===== src/rtl/stopwatch_control.sv =====
// Stopwatch user control: synchronises and debounces the start/stop and lap/reset
// buttons, detects a long lap/reset press and sequences run_en/clear/hold.
module stopwatch_control #(
  parameter int DEBOUNCE_CYCLES   = 1000000,
  parameter int LONG_PRESS_CYCLES = 200000000
) (
  input  logic       clk,
  input  logic       reset,
  input  logic       btn_start_stop,
  input  logic       btn_lap_reset,
  input  logic       at_max,
  output logic       run_en,
  output logic       clear,
  output logic       hold,
  output logic [1:0] state
);

  localparam int DB_W = $clog2(DEBOUNCE_CYCLES + 1);
  localparam int LP_W = $clog2(LONG_PRESS_CYCLES + 1);
  localparam logic [DB_W-1:0] DB_LAST = DB_W'(DEBOUNCE_CYCLES - 1);
  localparam logic [LP_W-1:0] LP_MAX  = LP_W'(LONG_PRESS_CYCLES);
  localparam logic [LP_W-1:0] LP_LAST = LP_W'(LONG_PRESS_CYCLES - 1);

  typedef enum logic [1:0] {
    IDLE  = 2'd0,
    RUN   = 2'd1,
    PAUSE = 2'd2,
    LAP   = 2'd3
  } state_t;

  // Bit 0 = start/stop, bit 1 = lap/reset.
  logic [1:0]      raw;
  logic [1:0]      sync1, sync2, level, level_d, press;
  logic [DB_W-1:0] db_cnt [2];
  logic [LP_W-1:0] lp_cnt;
  logic            long_press;
  state_t          cur, nxt;
  logic            clr_nxt;

  assign raw = {btn_lap_reset, btn_start_stop};

  always_ff @(posedge clk or posedge reset) begin
    if (reset) begin
      sync1   <= '0;
      sync2   <= '0;
      level   <= '0;
      level_d <= '0;
      for (int unsigned i = 0; i < 2; i++) db_cnt[i] <= '0;
    end else begin
      sync1   <= raw;
      sync2   <= sync1;
      level_d <= level;
      for (int unsigned i = 0; i < 2; i++) begin
        if (sync2[i] != level[i]) begin
          if (db_cnt[i] == DB_LAST) begin
            level[i]  <= sync2[i];
            db_cnt[i] <= '0;
          end else begin
            db_cnt[i] <= db_cnt[i] + DB_W'(1);
          end
        end else begin
          db_cnt[i] <= '0;
        end
      end
    end
  end

  assign press = level & ~level_d;

  // Saturates at LONG_PRESS_CYCLES so a held button yields a single pulse.
  always_ff @(posedge clk or posedge reset) begin
    if (reset) begin
      lp_cnt <= '0;
    end else if (!level[1]) begin
      lp_cnt <= '0;
    end else if (lp_cnt != LP_MAX) begin
      lp_cnt <= lp_cnt + LP_W'(1);
    end
  end

  assign long_press = level[1] && (lp_cnt == LP_LAST);

  always_comb begin
    nxt     = cur;
    clr_nxt = 1'b0;
    if (long_press) begin
      nxt     = IDLE;
      clr_nxt = 1'b1;
    end else if (press[0]) begin
      case (cur)
        IDLE, PAUSE: nxt = RUN;
        default:     nxt = PAUSE;
      endcase
    end else if (press[1]) begin
      case (cur)
        RUN:   nxt = LAP;
        LAP:   nxt = RUN;
        PAUSE: begin
          nxt     = IDLE;
          clr_nxt = 1'b1;
        end
        default: nxt = cur;
      endcase
    end else if (at_max && (cur == RUN || cur == LAP)) begin
      nxt = PAUSE;
    end
  end

  // Outputs are decoded from the next state so they change together with it.
  always_ff @(posedge clk or posedge reset) begin
    if (reset) begin
      cur    <= IDLE;
      run_en <= 1'b0;
      hold   <= 1'b0;
      clear  <= 1'b0;
    end else begin
      cur    <= nxt;
      run_en <= (nxt == RUN) || (nxt == LAP);
      hold   <= (nxt == LAP);
      clear  <= clr_nxt;
    end
  end

  assign state = cur;

endmodule


===== config.mk =====
export PLATFORM = ihp-sg13g2
export DESIGN_NAME = stopwatch_control
export DESIGN_NICKNAME = d
export VERILOG_FILES = /design/src/rtl/stopwatch_control.sv
export SDC_FILE = /design/constraint.sdc
export NUM_CORES = 1
export LEC_CHECK = 0
export BUFFER_PORTS_ARGS = -buffer_cell sg13g2_buf_2
export CAP_MARGIN = 20
export CORE_AREA = 20 20 127 130
export CTS_BUF_LIST = sg13g2_buf_2
export DETAILED_ROUTE_END_ITERATION = 8
export DIE_AREA = 0 0 147 150
export PLACE_DENSITY = 0.92
export RECOVER_POWER = 50
export SYNTH_ARGS = -nofsm -noshare
export SYNTH_HDL_FRONTEND = slang
export SYNTH_SLANG_ARGS = --single-unit

===== constraint.sdc =====
create_clock -name clk -period 2.35 [get_ports clk]
set_input_delay 0 -clock clk [delete_from_list [all_inputs] [get_ports clk]]
set_output_delay 0 -clock clk [all_outputs]
set_load 0.05 [all_outputs]

==> impl_metrics.env, run 1 <==
export IMPL_min_period_over_period_pct=70.9
export IMPL_max_slew_violation_count=0
export IMPL_worst_slew_pin_transition_ns=0.506
export IMPL_critPathSlowestCell="and4_1"
export IMPL_cts_sinks=80
export IMPL_via_count_of_the_first_global_routing_pass=2981
export IMPL_post_route_drc_count=0
export IMPL_design_die_area_sq_um=22100
export IMPL_timing_final_crit_period_ns=1.67
export IMPL_nets=459
export IMPL_critical_path_s_top_delay_family="simple AND/OR/NAND/NOR gates"
export IMPL_resized_gates_after_cts=0
export IMPL_timing_critical_path_from_type="flip-flop"
export IMPL_worst_hold_path_type="input pin to flip-flop"
export IMPL_ios=10
export IMPL_detailed_router_s_first_iteration_violation_count=220
export IMPL_utilization_pct=68.1
export IMPL_wl_metal2_mm=5.55
export IMPL_grt_first_pass_wirelength_mm=17.5
export IMPL_fmax_mhz=600
export IMPL_layout_common_cells="dfrbpq_1, nor2_1, buf_1"
export IMPL_critical_path_maximum_fanout=8
export IMPL_grt_setup_unrepaired="false"
export IMPL_ant_nets_after_route=0
export IMPL_cts_root_buf="buf_2"
export IMPL_power_density_nw_per_um2=298
export IMPL_seq_area_frac_synth_pct=51.7
export IMPL_pin_count_of_the_biggest_net_entering_global_routing=17
export IMPL_cp_num_buf_inv=2
export IMPL_crit_path_cell_trace="and4_1, nand3_1, buf_1, buf_1, nor3_2, mux2_1"
export IMPL_cts_tree="built"
export IMPL_pins_over_their_fanout_limit=1
export IMPL_power_mw=2.29
export IMPL_critPathArrivalTime_ns=1.87
export IMPL_detail_route_vias_per_cell=6.69
export IMPL_failed_checks="max-fanout violations"
export IMPL_vdd_ir_drop_max_mv=2.02
export IMPL_insertion_delay_ns=0.32
export IMPL_number_of_antenna_repair_diodes=0
export IMPL_grtUsageTotal_pct=6.87
export IMPL_max_slew_margin_pct=79.8
export IMPL_syn_avg_cell_area_sq_um=17.5
export IMPL_dp_hpwl_mm=7.65
export IMPL_layout_cells_most_common="dfrbpq_1"
export IMPL_wl_metal4_microns=532
export IMPL_placement_rows=28
export IMPL_mappedNetlistArea_sq_um=7580
export IMPL_yosysWarnings=1
export IMPL_final_area_sq_um=7690
export IMPL_summed_negative_setup_slack_over_all_endpoints_ns=0
export IMPL_number_of_cts_inserted_buffers=17
export IMPL_power_static_leakage_nw=260
export IMPL_slowest_delay_ns=0.28
export IMPL_syn_to_final_growth_pct=1.34
export IMPL_cts_htree_levels=4
export IMPL_wl_per_cell_microns=22.6
export IMPL_die_h_microns=150
export IMPL_timing_setup_critical_path_class="flip-flop to flip-flop"
export IMPL_design_core_area_sq_um=11300
export IMPL_vias=3023
export IMPL_outcome="finished with violations"
export IMPL_report_final_hold_viol_count=0
export IMPL_cp_common_cell="buf_1"
export IMPL_critPathRequiredTime_ns=2.55
export IMPL_post_place_ws_ns=0.708
export IMPL_synthCells=433
export IMPL_postSynthNetCount=438
export IMPL_clock_skew_final_ns=0.00959
export IMPL_gp_routability_congestion=0.485
export IMPL_cap_violations=0
export IMPL_grt_overflow_total=0
export IMPL_fraction_of_final_layout_cells_with_drive_strength_greater_than_1_pct=7.08
export IMPL_metal3_wire_length_mm=4.09
export IMPL_synth_seq_cells=80
export IMPL_antenna_found_initial=0
export IMPL_final_setup_worst_slack_ns=0.683
export IMPL_start_util_pct=67.2
export IMPL_drtPass1Iterations=5
export IMPL_cts_buffer_depth=2
export IMPL_kind_of_end_point_of_the_critical_path="flip-flop"
export IMPL_synth_cell_type_count=29
export IMPL_port_buffers=9
export IMPL_fp_dieW_microns=147
export IMPL_clock_transition_time_at_the_flip_flop_clock_pins_of_the_worst_setup_and_hold_paths_ns=0.06
export IMPL_placedInstanceArea_sq_um=7480
export IMPL_well_taps=0
export IMPL_setup_violations=0
export IMPL_route_final_wire_length_mm=10.2
==> where the power goes <==
| group | internal, mW | switching (mW) |
|---|---|---|
| sequential | 1.83 | 0.00715 |
| combinational | 0.0147 | 0.0281 |
| clock | 0.140 | 0.264 |
==> flip-flops by register name, indices dropped and copies added, names as in the netlist <==
register	cells
db_cnt	40
lp_cnt	28
level	2
level_d	2
state	2
sync1	2
sync2	2
clear	1
hold	1
==> synthesized netlist by cell type <==
cell	count	area [sq um]
inv_1	20	109
and2_1	11	99.8
buf_4	4	58.1
buf_1	17	123
or3_1	15	191
xnor2_1	19	276
nand3_1	17	154
dfrbpq_1	80	3920
buf_8	4	94.3
nor4_1	8	87.1
nor3_1	6	54.4
nor2b_1	3	27.2
xor2_1	18	261
or2_1	1	9.07
or4_1	2	29.0
mux2_1	13	236
and4_1	13	189
buf_2	9	81.6
nand3b_1	1	12.7
nand2b_1	6	54.4
nor2_1	61	443
o21ai_1	21	191
nand2_1	22	160
and3_1	4	50.8
nor4_2	4	87.1
a21o_1	1	12.7
a21oi_1	22	200
nand4_1	24	261
nor3_2	7	114
==> cells by family (layout without fill, tap and decap cells) <==
kind of cell,count (synthesis),after routing,share of synthesized area [%]
compound gates,44,44,5.31
xor+xnor,37,37,7.08
buf+inv,54,73,6.15
flops,80,80,51.7
mux,13,13,3.11
simple gates,205,205,26.7
==> worst paths after layout <==
path                               startpoint    endpoint  slack [ns]  depth (start not counted)
worst max-delay path                lp_cnt[2]  lp_cnt[19]        0.68                          6
worst min-delay path            btn_lap_reset    sync1[1]        0.14                          2
worst max register to register      lp_cnt[2]  lp_cnt[19]        0.68                          6
worst min register to register       sync1[0]    sync2[0]        0.20                          0
max in group asynchronous               reset    sync2[1]        1.31                          6
min in group asynchronous               reset   db_cnt[3]        0.34                          3
==> metrics by stage <==
stage / cells / hold slack [ns]
floorplan: 433 / 0.0322
CTS: 452 / 0.121
global placement: 431 / 0.0937
global route: 452 / 0.0809
finish: 452 / 0.139
detailed placement: 431 / 0.0919
==> metal layers <==
layer / vias up / GRT usage (%) / share of wire [%]
Metal4: 3 / 0.194 / 5.2
Metal5: - / 0 / 0.25
Metal1: 1595 / - / -
Metal2: 1339 / 19.1 / 54
Metal3: 86 / 9.53 / 40
==> repair_timing <==
action / in CTS / in global routing
endpoints found under the hold margin: 8 / 0
hold buffers: 4 / 0
setup buffers: 0 / 0
endpoints found under the setup margin: 0 / 0
==> area by class of cell <==
cell class	instances	area (sq um)
flip-flops and latches	80	3920
fillers	518	3590
multi-input cells	299	3200
repair buffers	36	305
clock buffers	17	154
inverters	20	109
Note: power is estimated with default switching activity, not from simulation.
==> inputs of run 2 (changes only) <==
Settings changed: CORE_AREA 20 20 127 130 to 20 20 131 134, DIE_AREA 0 0 147 150 to 0 0 151 154, PLACE_DENSITY 0.92 to 0.87.
Clock period 2.35 ns to 1.6 ns, I/O delays scaled along.
==> run 2 against run 1 <==
- the flow still finishes with violations (max-fanout violations)
- first-iteration DRC count is 6.4% higher
- register-to-register slack worse by 0.51 ns
- clock-buffer cell count stayed put
- sequential share of layout area is 0.28 points lower
- highest routed layer unchanged
==> impl_metrics.env, run 2 (same netlist as run 1, synthesis figures left out) <==
export IMPL_outcome="finished with violations"
export IMPL_failed_checks="max-fanout violations"
export IMPL_cts_htree_levels=4
export IMPL_cts_tree="built"
export IMPL_worst_hold_path_type="input pin to flip-flop"
export IMPL_kind_of_end_point_of_the_critical_path="flip-flop"
export IMPL_post_place_ws_ns=0.173
export IMPL_grt_setup_unrepaired="false"
export IMPL_post_cts_setup_buffer_count=0
export IMPL_nets=464
export IMPL_number_of_antenna_repair_diodes=0
export IMPL_crit_path_end="lp_cnt[25]"
export IMPL_layout_common_cells="dfrbpq_1, nor2_1, buf_1"
export IMPL_port_buffers=9
export IMPL_cts_root_buf="buf_2"
export IMPL_fp_dieW_microns=151
export IMPL_final_setup_worst_slack_ns=0.174
export IMPL_capturing_point_of_the_worst_reg2reg_path="lp_cnt[25]"
export IMPL_worstRegToRegCells=5
export IMPL_max_slew_violation_count=0
export IMPL_pin_count_of_the_biggest_net_entering_global_routing=17
export IMPL_design_die_area_sq_um=23300
export IMPL_layout_cells_most_common="dfrbpq_1"
export IMPL_number_of_cts_inserted_buffers=17
export IMPL_largest_registers="db_cnt x40, lp_cnt x28"
export IMPL_gp_routability_congestion=0.467
export IMPL_fin_cells=457
export IMPL_critical_path_maximum_fanout=7
export IMPL_timing_final_crit_period_ns=1.43
export IMPL_grtUsageTotal_pct=6.39
export IMPL_ios=10
export IMPL_min_period_over_period_pct=89.1
export IMPL_worst_slew_pin_transition_ns=0.366
export IMPL_timing_critical_path_from_type="flip-flop"
export IMPL_cts_buffer_depth=2
export IMPL_power_density_nw_per_um2=436
export IMPL_grt_overflow_total=0
export IMPL_placedInstanceArea_sq_um=7520
export IMPL_report_final_hold_viol_count=0
export IMPL_syn_to_final_growth_pct=1.89
export IMPL_start_util_pct=62.7
export IMPL_pins_over_their_fanout_limit=1
export IMPL_clock_transition_time_at_the_flip_flop_clock_pins_of_the_worst_setup_and_hold_paths_ns=0.06
export IMPL_largest_register_ff_count=40
export IMPL_design_core_area_sq_um=12100
export IMPL_wl_metal2_mm=5.60
export IMPL_timing_setup_critical_path_class="flip-flop to flip-flop"
export IMPL_fraction_of_final_layout_cells_with_drive_strength_greater_than_1_pct=7.66
export IMPL_resized_gates_after_cts=0
export IMPL_cts_sinks=80
export IMPL_critical_path_startpoint="lp_cnt[2]"
export IMPL_placed_cells=436
export IMPL_vias=2987
export IMPL_metal3_wire_length_mm=4.27
export IMPL_worst_r2r_src="lp_cnt[2]"
export IMPL_critPathArrivalTime_ns=1.64
export IMPL_drtPass1Iterations=4
export IMPL_well_taps=0
export IMPL_dp_hpwl_mm=7.64
export IMPL_fmax_mhz=701
export IMPL_max_slew_margin_pct=85.4
export IMPL_post_route_drc_count=0
export IMPL_power_static_leakage_nw=306
export IMPL_via_count_of_the_first_global_routing_pass=2919
export IMPL_route_final_wire_length_mm=10.3
export IMPL_detailed_router_s_first_iteration_violation_count=234
export IMPL_vdd_ir_drop_max_mv=3.93
export IMPL_antenna_found_initial=0
export IMPL_utilization_pct=63.9
export IMPL_detail_route_vias_per_cell=6.54
export IMPL_ff2ff_setup_slack_ns=0.17
export IMPL_final_area_sq_um=7730
export IMPL_power_mw=3.37
export IMPL_largest_register="db_cnt"
export IMPL_summed_negative_setup_slack_over_all_endpoints_ns=0
export IMPL_placement_rows=29
export IMPL_critPathRequiredTime_ns=1.81
export IMPL_ant_nets_after_route=0
export IMPL_wl_per_cell_microns=22.5
export IMPL_insertion_delay_ns=0.32
export IMPL_wl_metal4_microns=363
export IMPL_grt_first_pass_wirelength_mm=17.1
export IMPL_post_route_hold_slack_ns=0.135
export IMPL_cts_hold_buffers_added=4
export IMPL_cap_violations=0
export IMPL_clock_skew_final_ns=0.00728
export IMPL_setup_violations=0
export IMPL_die_h_microns=154
export IMPL_worstHoldStart="btn_start_stop"
run 2: cell count changes in the layout (fill, tap and decap cells not counted):
cell	previous run	this run
buf_1	28	30
buf_2	21	24
run 2: critical path, cell delays in order (launching register included):
cell and delay [ns]:
dfrbpq_1 0.24, and4_1 0.27, nand3_1 0.24, buf_1 0.23, nor4_2 0.16, mux2_1 0.19
run 2: worst min-delay path by stage:
| stage | depth (start not counted) | end |
|---|---|---|
| final | 2 | sync1[0] |
| after global routing | 2 | sync1[1] |
| after CTS | 2 | sync1[0] |
| after detailed placement | 1 | sync1[1] |
| after global placement | 1 | sync1[1] |
| after floorplan | 0 | sync1[0] |
run 2: layout make-up:
cell class | instances | area [sq um]
clock buffers | 17 | 154
multi-input cells | 299 | 3200
flip-flops and latches | 80 | 3920
inverters | 20 | 109
fillers | 585 | 4370
repair buffers | 41 | 347
run 2: per-layer routing:
metal   vias up  part of all wire [%]  track usage (%)
Metal1     1592                     -                -
Metal2     1319                    55             16.8
Metal3       72                    42             9.37
Metal4        4                   3.5            0.175
Metal5        -                  0.33                0
run 2: report_power, final:
part	switching, mW	internal, mW
Clock	0.393	0.206
Combinational	0.0420	0.0220
Sequential	0.0101	2.69
==> inputs of run 3 (changes only) <==
Settings changed: BUFFER_PORTS_ARGS -buffer_cell sg13g2_buf_2 to -buffer_cell sg13g2_buf_1.
==> run 3 against run 2 <==
- global-route usage rose by 0.095 points
- the run still ends with max-fanout violations unresolved
- clock power rose by 2%
- via count up 2.3%
- power up 0.34%
==> impl_metrics.env, run 3 (same netlist as run 1, synthesis figures left out) <==
export IMPL_syn_to_final_growth_pct=1.67
export IMPL_placement_rows=29
export IMPL_critPathRequiredTime_ns=1.81
export IMPL_cts_htree_levels=4
export IMPL_ant_nets_after_route=0
export IMPL_vias=3056
export IMPL_worst_hold_path_type="input pin to asynchronous set/reset pin"
export IMPL_cap_violations=0
export IMPL_layout_cells_most_common="dfrbpq_1"
export IMPL_fp_dieW_microns=151
export IMPL_design_die_area_sq_um=23300
export IMPL_wl_per_cell_microns=22.9
export IMPL_pin_count_of_the_biggest_net_entering_global_routing=17
export IMPL_critPathArrivalTime_ns=1.61
export IMPL_critPathSlowestCell="and4_1"
export IMPL_gp_routability_congestion=0.467
export IMPL_detailed_router_s_first_iteration_violation_count=253
export IMPL_ios=10
export IMPL_largest_registers="db_cnt x40, lp_cnt x28"
export IMPL_timing_setup_critical_path_class="flip-flop to flip-flop"
export IMPL_antenna_found_initial=0
export IMPL_slowest_delay_ns=0.27
export IMPL_well_taps=0
export IMPL_grt_first_pass_wirelength_mm=17.6
export IMPL_fmax_mhz=714
export IMPL_worst_slew_pin_transition_ns=0.373
export IMPL_post_place_ws_ns=0.237
export IMPL_grt_setup_unrepaired="false"
export IMPL_cts_buffer_depth=2
export IMPL_failed_checks="max-fanout violations"
export IMPL_cts_tree="built"
export IMPL_crit_path_cell_trace="and4_1, nand3_1, buf_4, nor4_2, mux2_1"
export IMPL_layout_common_cells="dfrbpq_1, nor2_1, buf_1"
export IMPL_vdd_ir_drop_max_mv=6.57
export IMPL_pins_over_their_fanout_limit=1
export IMPL_port_buffers=9
export IMPL_clock_skew_final_ns=0.00614
export IMPL_report_final_hold_viol_count=0
export IMPL_kind_of_end_point_of_the_critical_path="flip-flop"
export IMPL_fraction_of_final_layout_cells_with_drive_strength_greater_than_1_pct=7.02
export IMPL_die_h_microns=154
export IMPL_summed_negative_setup_slack_over_all_endpoints_ns=0
export IMPL_via_count_of_the_first_global_routing_pass=2994
export IMPL_grtUsageTotal_pct=6.49
export IMPL_timing_final_crit_period_ns=1.40
export IMPL_power_static_leakage_nw=305
export IMPL_max_slew_margin_pct=85.1
export IMPL_critical_path_maximum_fanout=8
export IMPL_cts_sinks=80
export IMPL_dp_hpwl_mm=7.71
export IMPL_final_setup_worst_slack_ns=0.200
export IMPL_outcome="finished with violations"
export IMPL_number_of_antenna_repair_diodes=0
export IMPL_post_route_drc_count=0
export IMPL_detail_route_vias_per_cell=6.70
export IMPL_setup_violations=0
export IMPL_timing_critical_path_from_type="flip-flop"
export IMPL_start_util_pct=62.7
export IMPL_power_density_nw_per_um2=438
export IMPL_cts_root_buf="buf_2"
export IMPL_largest_register="db_cnt"
export IMPL_post_cts_setup_buffer_count=0
export IMPL_insertion_delay_ns=0.32
export IMPL_critical_path_s_top_delay_family="simple AND/OR/NAND/NOR gates"
export IMPL_design_core_area_sq_um=12100
export IMPL_max_slew_violation_count=0
export IMPL_clock_transition_time_at_the_flip_flop_clock_pins_of_the_worst_setup_and_hold_paths_ns=0.07
export IMPL_largest_register_ff_count=40
export IMPL_min_period_over_period_pct=87.5
export IMPL_cp_num_buf_inv=1
export IMPL_drtPass1Iterations=4
export IMPL_grt_overflow_total=0
export IMPL_nets=463
export IMPL_number_of_cts_inserted_buffers=17
export IMPL_resized_gates_after_cts=0
export IMPL_route_final_wire_length_mm=10.4
-- run 3: cell types whose count changed in the layout (fill, tap and decap cells not counted) --
cell,delta
buf_2,-4
buf_1,+3
buf_4,+1
dlygate4sd3_1,-1
-- run 3: final timing paths --
kind                                     from          to  slack [ns]  cells past startpoint
max in group asynchronous               reset  db_cnt[18]        1.12                      4
min in group clk                btn_lap_reset    sync1[1]        0.12                      2
worst min register to register       sync1[0]    sync2[0]        0.20                      0
worst max register to register      lp_cnt[1]  lp_cnt[21]        0.20                      5
worst min-delay path                    reset    level[0]        0.10                      3
worst max-delay path                lp_cnt[1]  lp_cnt[21]        0.20                      5
-- run 3: worst register-to-register path: cells and delay by family (launching register included) --
family        cells  stage delay, ns
buf+inv           1            0.17
flops             1            0.25
mux               1            0.20
simple gates      3            0.68
-- run 3: repair_timing --
item                                    CTS  global route
hold buffers                              3             0
endpoints found under the setup margin    0             0
endpoints found under the hold margin     3             0
-- run 3: metrics by stage --
stage	power, mW	cells	cell area, sq um	util (%)	hold WS (ns)
2_1_floorplan	2.80	433	7580	-	0.0322
3_3_place_gp	2.81	436	7510	62.0	0.0846
3_5_place_dp	2.81	436	7510	62.0	0.0842
4_1_cts	3.39	456	7710	63.7	0.0998
5_1_grt	3.47	456	7710	63.7	0.0715
6_report	3.38	456	7710	63.7	0.103
-- run 3: power breakdown --
part / internal [mW] / switching [mW]
clock: 0.207 / 0.406
combinational: 0.0204 / 0.0428
sequential: 2.69 / 0.0101
-- run 3: area by class of cell --
class | instances | area (sq um)
fill | 601 | 4390
sequential | 80 | 3920
multi-input combinational | 299 | 3200
timing repair buffer | 40 | 330
clock buffer | 17 | 154
inverter | 20 | 109
-- run 3: per-layer routing --
layer   track usage (%)  wire length, microns
Metal2             16.7                  5560
Metal3             9.85                  4480
Metal4           0.0389                   377
Metal5                0                    14
